`src/rtl/iq_demod_pkg.sv`:
```
// Shared widths, output word type and accumulator slicing helper for the I/Q demodulator.
package iq_demod_pkg;

    localparam int DEF_ADC_WIDTH      = 14;
    localparam int DEF_AMPLITUDE_BITS = 14;
    localparam int DEF_ACC_WIDTH      = 48;
    localparam int DEF_DECIM_WIDTH    = 16;
    localparam int DEF_OUT_WIDTH      = 32;

    localparam int MAX_ACC_WIDTH = 128;
    localparam int MAX_OUT_WIDTH = 64;

    typedef struct packed {
        logic signed [DEF_OUT_WIDTH-1:0] q;
        logic signed [DEF_OUT_WIDTH-1:0] i;
    } iq_word_t;

    // Top out_w bits of an acc_w-bit accumulator: a plain arithmetic floor, no rounding.
    function automatic logic [MAX_OUT_WIDTH-1:0] top_slice(
        input logic [MAX_ACC_WIDTH-1:0] acc,
        input int                       acc_w,
        input int                       out_w
    );
        return MAX_OUT_WIDTH'(acc >> (acc_w - out_w));
    endfunction

endpackage

```
`src/rtl/iq_demod_accum_mac_dump.sv`:
```
// One channel of signed accumulate-and-dump; result is the block sum including the current product.
module mac_dump
    import iq_demod_pkg::*;
#(
    parameter int PROD_WIDTH = DEF_ADC_WIDTH + DEF_AMPLITUDE_BITS,
    parameter int ACC_WIDTH  = DEF_ACC_WIDTH
) (
    input  logic                        clk,
    input  logic                        rst,
    input  logic signed [PROD_WIDTH-1:0] product_i,
    input  logic                        p_valid_i,
    input  logic                        last_i,
    output logic signed [ACC_WIDTH-1:0]  result_o,
    output logic                        dump_o
);

    logic signed [ACC_WIDTH-1:0] acc_q, acc_d, sum;

    assign sum = acc_q + {{(ACC_WIDTH-PROD_WIDTH){product_i[PROD_WIDTH-1]}}, product_i};

    // NOTE: default assignment first so every path drives acc_d and no latch is inferred.
    always_comb begin
        acc_d = acc_q;
        if (p_valid_i) begin
            acc_d = last_i ? '0 : sum;
        end
    end

    // NOTE: state registers use non-blocking assignments so all flops update together at the edge.
    always_ff @(posedge clk or posedge rst) begin
        if (rst) begin
            acc_q <= '0;
        end else begin
            acc_q <= acc_d;
        end
    end

    assign result_o = sum;
    assign dump_o   = p_valid_i & last_i;

endmodule

```
`src/rtl/iq_demod_accum.sv`:
```
// Mixes ADC samples with NCO sine/cosine, integrates over N samples and emits {Q,I} on AXI4-Stream.
module iq_demod_accum
    import iq_demod_pkg::*;
#(
    parameter int ADC_WIDTH      = DEF_ADC_WIDTH,
    parameter int AMPLITUDE_BITS = DEF_AMPLITUDE_BITS,
    parameter int ACC_WIDTH      = DEF_ACC_WIDTH,
    parameter int DECIM_WIDTH    = DEF_DECIM_WIDTH,
    parameter int OUT_WIDTH      = DEF_OUT_WIDTH
) (
    input  logic                             clk,
    input  logic                             rst,
    input  logic signed [ADC_WIDTH-1:0]      adc_data,
    input  logic                             adc_valid,
    input  logic signed [AMPLITUDE_BITS-1:0] sine_wave,
    input  logic signed [AMPLITUDE_BITS-1:0] cos_wave,
    input  logic [DECIM_WIDTH-1:0]           decim,
    input  logic                             clear_overflow,
    output logic [2*OUT_WIDTH-1:0]           m_axis_tdata,
    output logic                             m_axis_tvalid,
    input  logic                             m_axis_tready,
    output logic                             overflow
);

    localparam int PROD_WIDTH = ADC_WIDTH + AMPLITUDE_BITS;

    logic signed [PROD_WIDTH-1:0] mix_i_q, mix_q_q;
    logic                         p_valid_q;

    always_ff @(posedge clk or posedge rst) begin
        if (rst) begin
            mix_i_q   <= '0;
            mix_q_q   <= '0;
            p_valid_q <= 1'b0;
        end else begin
            p_valid_q <= adc_valid;
            if (adc_valid) begin
                mix_i_q <= PROD_WIDTH'(adc_data) * PROD_WIDTH'(cos_wave);
                mix_q_q <= PROD_WIDTH'(adc_data) * PROD_WIDTH'(sine_wave);
            end
        end
    end

    logic [DECIM_WIDTH-1:0] cnt_q, cnt_d, n_q, n_d, n_eff;
    logic                   last;

    // At the start of a block the live decim value governs, so a new N takes effect on block boundaries only.
    always_comb begin
        n_eff = n_q;
        if (cnt_q == '0) begin
            n_eff = (decim == '0) ? DECIM_WIDTH'(1) : decim;
        end
        last  = (cnt_q == n_eff - DECIM_WIDTH'(1));
        n_d   = n_q;
        cnt_d = cnt_q;
        if (p_valid_q) begin
            if (cnt_q == '0) begin
                n_d = n_eff;
            end
            cnt_d = last ? '0 : cnt_q + DECIM_WIDTH'(1);
        end
    end

    always_ff @(posedge clk or posedge rst) begin
        if (rst) begin
            cnt_q <= '0;
            n_q   <= DECIM_WIDTH'(1);
        end else begin
            cnt_q <= cnt_d;
            n_q   <= n_d;
        end
    end

    logic signed [ACC_WIDTH-1:0] i_res, q_res;
    logic                        i_dump, q_dump, dump;

    mac_dump #(.PROD_WIDTH(PROD_WIDTH), .ACC_WIDTH(ACC_WIDTH)) u_mac_i (
        .clk       (clk),
        .rst       (rst),
        .product_i (mix_i_q),
        .p_valid_i (p_valid_q),
        .last_i    (last),
        .result_o  (i_res),
        .dump_o    (i_dump)
    );

    mac_dump #(.PROD_WIDTH(PROD_WIDTH), .ACC_WIDTH(ACC_WIDTH)) u_mac_q (
        .clk       (clk),
        .rst       (rst),
        .product_i (mix_q_q),
        .p_valid_i (p_valid_q),
        .last_i    (last),
        .result_o  (q_res),
        .dump_o    (q_dump)
    );

    assign dump = i_dump & q_dump;

    logic [2*OUT_WIDTH-1:0] tdata_q, tdata_d;
    logic                   tvalid_q, tvalid_d, ovf_q, ovf_d;
    logic                   load, drop;

    // A dump while the held beat is stalled is discarded; the held beat stays untouched.
    always_comb begin
        load     = dump & (~tvalid_q | m_axis_tready);
        drop     = dump & tvalid_q & ~m_axis_tready;
        tvalid_d = tvalid_q;
        tdata_d  = tdata_q;
        if (load) begin
            tvalid_d = 1'b1;
            tdata_d  = {OUT_WIDTH'(top_slice(MAX_ACC_WIDTH'(q_res), ACC_WIDTH, OUT_WIDTH)),
                        OUT_WIDTH'(top_slice(MAX_ACC_WIDTH'(i_res), ACC_WIDTH, OUT_WIDTH))};
        end else if (tvalid_q && m_axis_tready) begin
            tvalid_d = 1'b0;
        end
        ovf_d = drop | (ovf_q & ~clear_overflow);
    end

    always_ff @(posedge clk or posedge rst) begin
        if (rst) begin
            tdata_q  <= '0;
            tvalid_q <= 1'b0;
            ovf_q    <= 1'b0;
        end else begin
            tdata_q  <= tdata_d;
            tvalid_q <= tvalid_d;
            ovf_q    <= ovf_d;
        end
    end

    assign m_axis_tdata  = tdata_q;
    assign m_axis_tvalid = tvalid_q;
    assign overflow      = ovf_q;

endmodule

```
`config.mk`:
```
export PLATFORM = ihp-sg13g2
export DESIGN_NAME = iq_demod_accum
export DESIGN_NICKNAME = d
export VERILOG_FILES = /design/src/rtl/iq_demod_pkg.sv /design/src/rtl/iq_demod_accum_mac_dump.sv /design/src/rtl/iq_demod_accum.sv
export SDC_FILE = /design/constraint.sdc
export NUM_CORES = 2
export LEC_CHECK = 0
export BUFFER_PORTS_ARGS = -buffer_cell sg13g2_buf_2
export CAP_MARGIN = 20
export CORE_UTILIZATION = 35
export DETAILED_ROUTE_END_ITERATION = 8
export GPL_ROUTABILITY_DRIVEN = 0
export PLACE_DENSITY_LB_ADDON = 0.3
export SYNTH_ARGS = -nofsm -noshare
export SYNTH_HDL_FRONTEND = slang
export SYNTH_HIERARCHICAL = 1
export SYNTH_SLANG_ARGS = --single-unit
```
`constraint.sdc`:
```
create_clock -name clk -period 9.05 [get_ports clk]
set_input_delay 1.81 -clock clk [delete_from_list [all_inputs] [get_ports clk]]
set_output_delay 1.81 -clock clk [all_outputs]
set_load 0.05 [all_outputs]
```
`ihp-sg13g2_excerpts/config.mk`:
```
# From ihp-sg13g2/config.mk (excerpt)
# The design's config.mk overrides what is set with ?=.
export DONT_USE_CELLS += \
sg13g2_lgcp_1 \
sg13g2_sighold \
sg13g2_slgcp_1 \
sg13g2_dfrbp_2
export MIN_ROUTING_LAYER    ?= Metal2
export MAX_ROUTING_LAYER    ?= Metal5
```
`ihp-sg13g2_excerpts/tech.lef`:
```
# From ihp-sg13g2/lef/sg13g2_tech.lef (excerpt)
LAYER Metal2
  TYPE ROUTING ;
  DIRECTION VERTICAL ;
  PITCH 0.48 ;
  WIDTH 0.20 ;
END Metal2
LAYER Metal3
  TYPE ROUTING ;
  DIRECTION HORIZONTAL ;
  PITCH 0.42 ;
  WIDTH 0.20 ;
END Metal3
LAYER Metal4
  TYPE ROUTING ;
  DIRECTION VERTICAL ;
  PITCH 0.48 ;
  WIDTH 0.20 ;
END Metal4
LAYER Metal5
  TYPE ROUTING ;
  DIRECTION HORIZONTAL ;
  PITCH 0.42 ;
  WIDTH 0.20 ;
END Metal5
# From ihp-sg13g2/lef/sg13g2_stdcell.lef (excerpt)
SITE CoreSite
  CLASS CORE ;
  SIZE 0.48 BY 3.78 ;
END CoreSite
```
`ihp-sg13g2_excerpts/setRC.tcl`:
```
# From ihp-sg13g2/setRC.tcl (excerpt)
# kohm/um and pF/um, for estimates until the routed wires are extracted.
set_layer_rc -layer Metal2 -resistance 2.53519E-03 -capacitance 1.69121E-04
set_layer_rc -layer Metal3 -resistance 1.54329E-03 -capacitance 1.82832E-04
set_layer_rc -layer Metal4 -resistance 6.31424E-04 -capacitance 1.66454E-04
set_layer_rc -layer Metal5 -resistance 6.84051E-04 -capacitance 8.57431E-05
set_wire_rc -signal -resistance 2.07259E-03 -capacitance 1.73072E-04
set_wire_rc -clock -resistance 2.48603E-03 -capacitance 1.44812E-04
```
`ihp-sg13g2_excerpts/cells.lib`:
```
/* An excerpt, not the whole library; the values are those that the flow read. It holds, for a
   selection of cell families, the type with the most total area after synthesis. It also covers
   part of the worst setup path after layout. Some of that path's arcs have their delay table, in
   full. Where several tables fit an arc's edges, the slowest sets its delay; tables that set no
   delay on this path are left out. Everything else is left out. */
/* ihp-sg13g2/lib/sg13g2_stdcell_typ_1p20V_25C.lib */
library (sg13g2_stdcell_typ_1p20V_25C) {
  delay_model : table_lookup;
  capacitive_load_unit (1,pf);
  leakage_power_unit : "1pW";
  time_unit : "1ns";
  voltage_unit : "1V";
  nom_temperature : 25;
  nom_voltage : 1.2;
  operating_conditions (sg13g2_stdcell_typ_1p20V_25C) {
    process : 1;
    temperature : 25;
    voltage : 1.2;
  }
  lu_table_template (TIMING_DELAY_7x7ds1) {
    variable_1 : input_net_transition;
    variable_2 : total_output_net_capacitance;
  }
  cell (sg13g2_dfrbpq_1) {
    area : 48.9888;
    cell_leakage_power : 510.516;
    pin (Q) {
      direction : "output";
      function : "IQ";
    }
    pin (CLK) {
      direction : "input";
      capacitance : 0.00276968;
    }
    pin (D) {
      direction : "input";
      capacitance : 0.00141962;
    }
    pin (RESET_B) {
      direction : "input";
      capacitance : 0.00508666;
    }
    ff (IQ,IQN) {
      clear : "RESET_B'";
      clocked_on : "CLK";
      next_state : "D";
    }
  }
  cell (sg13g2_nand2_1) {
    area : 7.2576;
    cell_leakage_power : 81.2456;
    pin (Y) {
      direction : "output";
      function : "!(A*B)";
    }
    pin (A) {
      direction : "input";
      capacitance : 0.00288593;
    }
    pin (B) {
      direction : "input";
      capacitance : 0.00297812;
    }
  }
  cell (sg13g2_o21ai_1) {
    area : 9.072;
    cell_leakage_power : 126.64;
    pin (Y) {
      direction : "output";
      function : "!((A1+A2)*B1)";
      timing () {
        related_pin : "A2";
        timing_sense : negative_unate;
        timing_type : combinational;
        cell_fall (TIMING_DELAY_7x7ds1) {
          index_1 ("0.0186, 0.0966, 0.174, 0.3294, 0.6408, 1.263, 2.5074");
          index_2 ("0.001, 0.0234, 0.039, 0.0648, 0.108, 0.18, 0.3");
          values ( \
            "0.0393224, 0.133673, 0.19786, 0.304057, 0.481726, 0.777599, 1.27088", \
            "0.0625656, 0.168741, 0.233757, 0.340186, 0.518086, 0.81456, 1.30742", \
            "0.0752713, 0.197652, 0.26575, 0.373535, 0.551716, 0.848064, 1.34173", \
            "0.0903018, 0.244209, 0.320506, 0.435625, 0.617644, 0.914489, 1.40805", \
            "0.105905, 0.314431, 0.408094, 0.540585, 0.739224, 1.04678, 1.54334", \
            "0.119384, 0.412472, 0.536391, 0.703169, 0.938571, 1.28172, 1.80436", \
            "0.127418, 0.532428, 0.707497, 0.935265, 1.23622, 1.65535, 2.25106" \
          );
        }
      }
    }
    pin (A1) {
      direction : "input";
      capacitance : 0.00337155;
    }
    pin (A2) {
      direction : "input";
      capacitance : 0.0033406;
    }
    pin (B1) {
      direction : "input";
      capacitance : 0.00320963;
    }
  }
  cell (sg13g2_xnor2_1) {
    area : 14.5152;
    cell_leakage_power : 194.767;
    pin (Y) {
      direction : "output";
      function : "!(A^B)";
      timing () {
        related_pin : "A";
        timing_sense : positive_unate;
        timing_type : combinational;
        when : "B";
        cell_fall (TIMING_DELAY_7x7ds1) {
          index_1 ("0.0186, 0.0966, 0.174, 0.3294, 0.6408, 1.263, 2.5074");
          index_2 ("0.001, 0.0234, 0.039, 0.0648, 0.108, 0.18, 0.3");
          values ( \
            "0.071193, 0.16795, 0.232227, 0.338121, 0.51493, 0.809684, 1.30039", \
            "0.106734, 0.203694, 0.26812, 0.374088, 0.551458, 0.84564, 1.33683", \
            "0.130174, 0.227612, 0.291968, 0.397946, 0.575111, 0.869976, 1.36067", \
            "0.163839, 0.262362, 0.326809, 0.43271, 0.609731, 0.904456, 1.39557", \
            "0.210486, 0.31224, 0.376005, 0.482153, 0.658833, 0.953468, 1.44452", \
            "0.269102, 0.378545, 0.442499, 0.54727, 0.723865, 1.01858, 1.50942", \
            "0.341313, 0.465667, 0.529794, 0.635591, 0.811128, 1.10565, 1.59615" \
          );
        }
      }
    }
    pin (A) {
      direction : "input";
      capacitance : 0.00562179;
    }
    pin (B) {
      direction : "input";
      capacitance : 0.00508831;
    }
  }
}
```
==> After elaboration in Yosys (flattened, before gate mapping) <==
Index checks and enable logic that the tools add are counted.
{ "word_totals": {"wordCells": 39, "ff_bits": 251} }
{ "classes": {"reduce_logical": 5, "mux": 7, "bitwise": 10, "add_sub_neg": 4, "eq_ne": 1, "multipliers": 2} }
{ "ops": {"columns": ["op", "n"], "rows": [
  ["$add A48 B48 Y48", 2],
  ["$mux W48", 2],
  ["$mul A14 B14 Y28", 2],
  ["$mux W16", 3],
  ["$logic_not A16 Y1", 2],
  ["$add A16 B1 Y16 const B", 1],
  ["$eq A16 B16 Y1", 1],
  ["$sub A16 B1 Y16 const B", 1],
  ["$and A1 B1 Y1", 5],
  ["$not A1 Y1", 3],
  ["$mux W1", 2],
  ["$or A1 B1 Y1", 2],
  ["$reduce_and A2 Y1", 1],
  ["$reduce_bool A2 Y1", 1],
  ["$logic_and A1 B1 Y1", 1]
]} }

==> Depth between registers and ports, before layout <==
{ "logic_depth": {"depth_word": 9, "ltp_mapped": 36, "depth_no_buf": 26} }

==> Modules after synthesis <==
The synthesis kept the hierarchy.
{ "modules_own_cells": {"columns": ["mod", "area_each_um2", "cells_each", "n_inst"], "rows": [
  ["iq_demod_accum", 51082.5, 4314, 1],
  ["mac_dump", 9046.1, 691, 2]
]} }

==> Worst setup path before layout <==
No wires, ideal clock.
{ "synth_path": {"path_kind": "in2reg", "from": "input cos_wave[9]", "to": "register mix_i_q[27]", "slack_ns": 3.584, "n_path_buf": 5, "arrival_ns": 5.340, "path_stages": 30, "t_required_ns": 8.924, "path_cell_list": "buf_8 buf_8 a22oi_1 o21ai_1 xnor2_1 xnor2_1 xor2_1 xnor2_1 xor2_1 xnor2_1 a221oi_1 or4_1 buf_4 nor3_2 nor2_2 a221oi_1 nand3b_1 nand4_1 a21oi_1 or4_2 a21o_2 a21oi_2 o21ai_1 a21oi_2 buf_8 a221oi_1 a21o_2 buf_8 a221oi_1 o21ai_1"} }
{ "synth_between": {"elab_chain_len": 1} }
{ "synth_lines": {"columns": ["element", "line_no", "rtl"], "rows": [
  ["from (decl)", "iq_demod_accum.sv:16", "input logic signed [AMPLITUDE_BITS-1:0] cos_wave,"],
  ["$mul A14 B14 Y28", "iq_demod_accum.sv:38", "mix_i_q <= PROD_WIDTH'(adc_data) * PROD_WIDTH'(cos_wave);"],
  ["to (signal assigned)", "iq_demod_accum.sv:38", null],
  ["to (decl)", "iq_demod_accum.sv:27", "logic signed [PROD_WIDTH-1:0] mix_i_q, mix_q_q;"]
]} }
No other way between the ends.
A chain may end at the register's enable or synchronous reset.

==> Worst setup path after layout <==
{ "layout_path": {"from": "input adc_data[2]", "to": "register mix_q_q[23]"} }
{ "layout_between": {"elab_chain_len": 1} }
{ "layout_lines": {"columns": ["element", "line_no", "rtl"], "rows": [
  ["from (decl)", "iq_demod_accum.sv:13", "input logic signed [ADC_WIDTH-1:0] adc_data,"],
  ["$mul A14 B14 Y28", "iq_demod_accum.sv:39", "mix_q_q <= PROD_WIDTH'(adc_data) * PROD_WIDTH'(sine_wave);"],
  ["to (signal assigned)", "iq_demod_accum.sv:39", null],
  ["to (decl)", "iq_demod_accum.sv:27", null]
]} }
No other way between the ends.

==> The excerpt's cells in the synthesized netlist <==
{ "synth_cells_by_type": {"columns": ["cell", "n", "total_area_um2"], "rows": [
  ["dfrbpq_1", 251, 12296.2],
  ["xnor2_1", 731, 10610.6],
  ["nand2_1", 819, 5944.0],
  ["o21ai_1", 540, 4898.9],
  ["types not in the excerpt (37)", 3355, 35425.0],
  ["total", 5696, 69174.7]
]} }

==> Worst setup path after layout, arc by arc <==
Extracted parasitics: loads include the wires, and delays are computed at the effective capacitance, not at the whole load.
{ "layout_path_start": {"path_kind": "in2reg", "port_arrival_ns": 1.8100} }
{ "layout_arcs": {"columns": ["cell", "pins", "edge_in_out", "wire_delay_in_ns", "input_transition_ns", "load_pF", "arc_delay_ns", "out_arrival_ns"], "rows": [
  ["buf_2", "A->X", "rise->rise", 0.0004, 0.0009, 0.0130, 0.0658, 1.8762],
  ["buf_1", "A->X", "rise->rise", 0.0001, 0.0362, 0.0387, 0.1654, 2.0418],
  ["buf_1", "A->X", "rise->rise", 0.0006, 0.1628, 0.0308, 0.1882, 2.2305],
  ["a22oi_1", "A2->Y", "rise->fall", 0.0004, 0.1320, 0.0076, 0.1197, 2.3507],
  ["a221oi_1", "B1->Y", "fall->rise", 0.0000, 0.0926, 0.0227, 0.3174, 2.6681],
  ["xnor2_1", "B->Y", "rise->rise", 0.0005, 0.3372, 0.0189, 0.2736, 2.9422],
  ["xnor2_1", "B->Y", "rise->fall", 0.0003, 0.2312, 0.0129, 0.1610, 3.1035],
  ["a21oi_1", "A1->Y", "fall->rise", 0.0001, 0.1074, 0.0138, 0.1548, 3.2585],
  ["a221oi_1", "A2->Y", "rise->fall", 0.0001, 0.1390, 0.0078, 0.1347, 3.3932],
  ["nor4_1", "C->Y", "fall->rise", 0.0001, 0.1008, 0.0288, 0.4552, 3.8485],
  ["o21ai_1", "A1->Y", "rise->fall", 0.0002, 0.5191, 0.0038, 0.1490, 3.9978],
  ["mux2_1", "A0->X", "fall->fall", 0.0000, 0.1004, 0.0227, 0.2030, 4.2008],
  ["[... 4 more ...]", null, null, null, null, null, null, null],
  ["o21ai_1", "A2->Y", "fall->rise", 0.0001, 0.1234, 0.0082, 0.1495, 5.2702],
  ["nand3_1", "B->Y", "rise->fall", 0.0001, 0.1244, 0.0109, 0.1509, 5.4212],
  ["a21o_1", "A2->X", "fall->fall", 0.0002, 0.1179, 0.0096, 0.1628, 5.5842],
  ["a21oi_1", "A2->Y", "fall->rise", 0.0000, 0.0459, 0.0116, 0.1278, 5.7120],
  ["nor2_1", "B->Y", "rise->fall", 0.0001, 0.1192, 0.0075, 0.0705, 5.7826],
  ["o21ai_1", "A2->Y", "fall->rise", 0.0001, 0.0474, 0.0074, 0.1147, 5.8974],
  ["and2_1", "B->X", "rise->rise", 0.0000, 0.1075, 0.0036, 0.1128, 6.0102],
  ["a21oi_1", "A2->Y", "rise->fall", 0.0000, 0.0300, 0.0071, 0.0741, 6.0844],
  ["a21oi_2", "B1->Y", "fall->rise", 0.0001, 0.0796, 0.0104, 0.0902, 6.1746],
  ["o21ai_1", "A2->Y", "rise->fall", 0.0001, 0.0754, 0.0060, 0.0794, 6.2541],
  ["xnor2_1", "A->Y", "fall->fall", 0.0000, 0.0586, 0.0037, 0.1012, 6.3553],
  ["mux2_1", "A1->X", "fall->fall", 0.0000, 0.0479, 0.0017, 0.1112, 6.4665]
]} }
{ "layout_path_end": {"arrival_ns": 6.4665, "t_required_ns": 9.2006, "slack_ns": 2.7340} }

==> out/metrics.csv <==
metric;value;unit
Root Buffer;buf_16;
Synth Warn #;5;
power per cell area;139;mW/mm^2
Clock power frac;0.107;
Overall Global Routing Usage;0.0813;
Setup Skew;10.6;ps
die area;0.230;sq mm
first-pass GRT wire length;231000;um
core area;0.196;sq mm
Lkg Pwr;8210;nW
H-tree levels;3;
Hold Vio Cnt, Final;0;
Cell Int Power;5.39;mW
data required time of the critical path;9200;ps
CP peak stage delay;460;ps
initial antenna violation count;0;
Max-Cap Viols;0;
Synth Net Count;5749;
layout cell share with drive strength beyond 1;0.0384;
sw power;4.16;mW
via count;36400;
max_slew headroom;0.793;
slowest cell on the critical path;nor4_1;
HP Start;u_mac_i/acc_q[38];
postcts setup bufs;0;
crit path max fanout;8;
aggregate routed wire length;148000;um
Setup crit start kind;input pin;
Final Cycle Share;0.698;
Port Buffers;128;
largest net degree at the start of global routing;9;
Max clock buf depth;3;
final worst slack;2730;ps
dpl hpwl;124000;um
hold bufs inserted after CTS;0;
flop-to-flop setup slack;3900;ps
Seq pwr share;0.232;
setup repair after global routing missed its margin;false;
synth-to-layout area growth;-0.328;%
Die Y;479;um
Mapped Avg Cell Area;12.1;sq um
die width;479;um
vias per inst;6.39;
Gate power share;0.661;
cts repair resizes;0;
CP endpoint kind;register;
Sw Ratio;0.435;
cell mode on critical path;a221oi_1;
post-layout util;0.351;
Final Critical Period;6320;ps
Num CTS Buffers;41;
reg-to-reg startpoint;cnt_q[11];
worst slew pin tran;519;ps
crit path kind;in -> reg;
setup_tns;0;ps
Sink Count;251;
IO Pins;129;
f_max;158;MHz
Mapped Cells;5686;
drt pass-1 iters;4;
max-fanout violation count;0;
worst vdd ir;6.54;mV
pre-CTS setup slack;2480;ps
FP Rows;117;
wire per inst;25.9;um
Mapped Area;0.0690;sq mm
final setup violating endpoints;0;
number of routed nets with antenna violations;0;
Worst Hold Class;reg -> reg;
Initial DRC Count;1824;
CTS tree;done;
status;complete, no violations;
Skew-Pair Late Insertion Delay;280;ps
Final Net Count;5764;
vias in the first global route;36300;
# diodes;0;
Reg-to-Reg End;m_axis_tdata[51];
effective utilization at floorplan;0.352;
DRC viols;0;
global route total overflow;0;
Worst-path clk slew;20;ps
Final Slew Violations;0;
Hold EP;u_mac_i/acc_q[38];
Taps Inserted;0;
WP data arrival;6470;ps
hold depth;2;
r2r worst-path depth;22;
==> worst max path at each step <==
stage                        to        start
floorplan           mix_i_q[27]  cos_wave[9]
global placement    mix_i_q[25]  adc_data[5]
detailed placement  mix_i_q[27]  adc_data[5]
CTS                 mix_q_q[23]  adc_data[2]
global route        mix_i_q[27]  cos_wave[4]
finish              mix_q_q[23]  adc_data[2]
==> layout make-up <==
cell class | count | area (sq um)
repair buffers | 496 | 3830
clock buffers | 42 | 1910
flip-flops and latches | 251 | 12300
fillers | 13200 | 127000
inverters | 176 | 962
multi-input cells | 4735 | 49800
==> stage by stage <==
step           std cells  hold slack, ps  cell area [sq um]  power [mW]
2_1_floorplan       5686             265              69000        7.62
3_3_place_gp        5658             279              66900        8.47
3_5_place_dp        5658             282              66900        8.57
4_1_cts             5700             289              68800        9.62
5_1_grt             5700             319              68800        10.5
6_report            5700             286              68800        9.55
==> per-layer routing <==
layer   global-route usage  vias up  wire [um]
Metal5                   0        -         10
Metal3               0.146      584      72500
Metal1                   -    19200          -
Metal4            0.000613        4       3640
Metal2               0.182    16600      71400
==> power groups by stage <==
stage	clock network (mW)	logic (mW)	registers, mW
finish	1.02	6.31	2.22
global route	1.08	7.12	2.26
CTS	1.04	6.36	2.22
detailed placement	0	6.34	2.23
global placement	0	6.25	2.23
floorplan	0	5.53	2.09
==> worst max-delay path: cells and delay by family <==
family          cells  cell delay [ps]
compound gates     15             2450
simple gates        5              930
xor+xnor            3              530
buf+inv             3              430
mux                 2              310
==> registers in the layout, indices dropped and copies added (netlist names) <==
name           cells
m_axis_tdata      64
cnt_q             16
u_mac_i/acc_q     48
m_axis_tvalid      1
mix_q_q           28
p_valid_q          1
mix_i_q           28
u_mac_q/acc_q     48
overflow           1
n_q               16
==> cell usage in the layout, fill, tap and decap left out, types with 2 or more instances in the layout <==
master	instances
nand2_1	819
xnor2_1	727
o21ai_1	540
nor2_1	444
buf_1	368
a21oi_1	353
xor2_1	257
dfrbpq_1	251
a21o_1	190
inv_1	174
and2_1	161
mux2_1	159
nand3_1	131
buf_2	128
a22oi_1	126
nor2b_1	121
nand2b_1	114
nand4_1	106
or2_1	105
nor3_1	103
a221oi_1	71
buf_16	42
or3_1	40
and3_1	36
nor4_1	35
nand3b_1	24
a21oi_2	19
and4_1	16
or4_1	10
mux2_2	10
nand2_2	5
nor2_2	3
nor3_2	3
inv_2	2
a21o_2	2
nor4_2	2
and2_2	2
No activity file was read; power rests on OpenSTA's default activity.
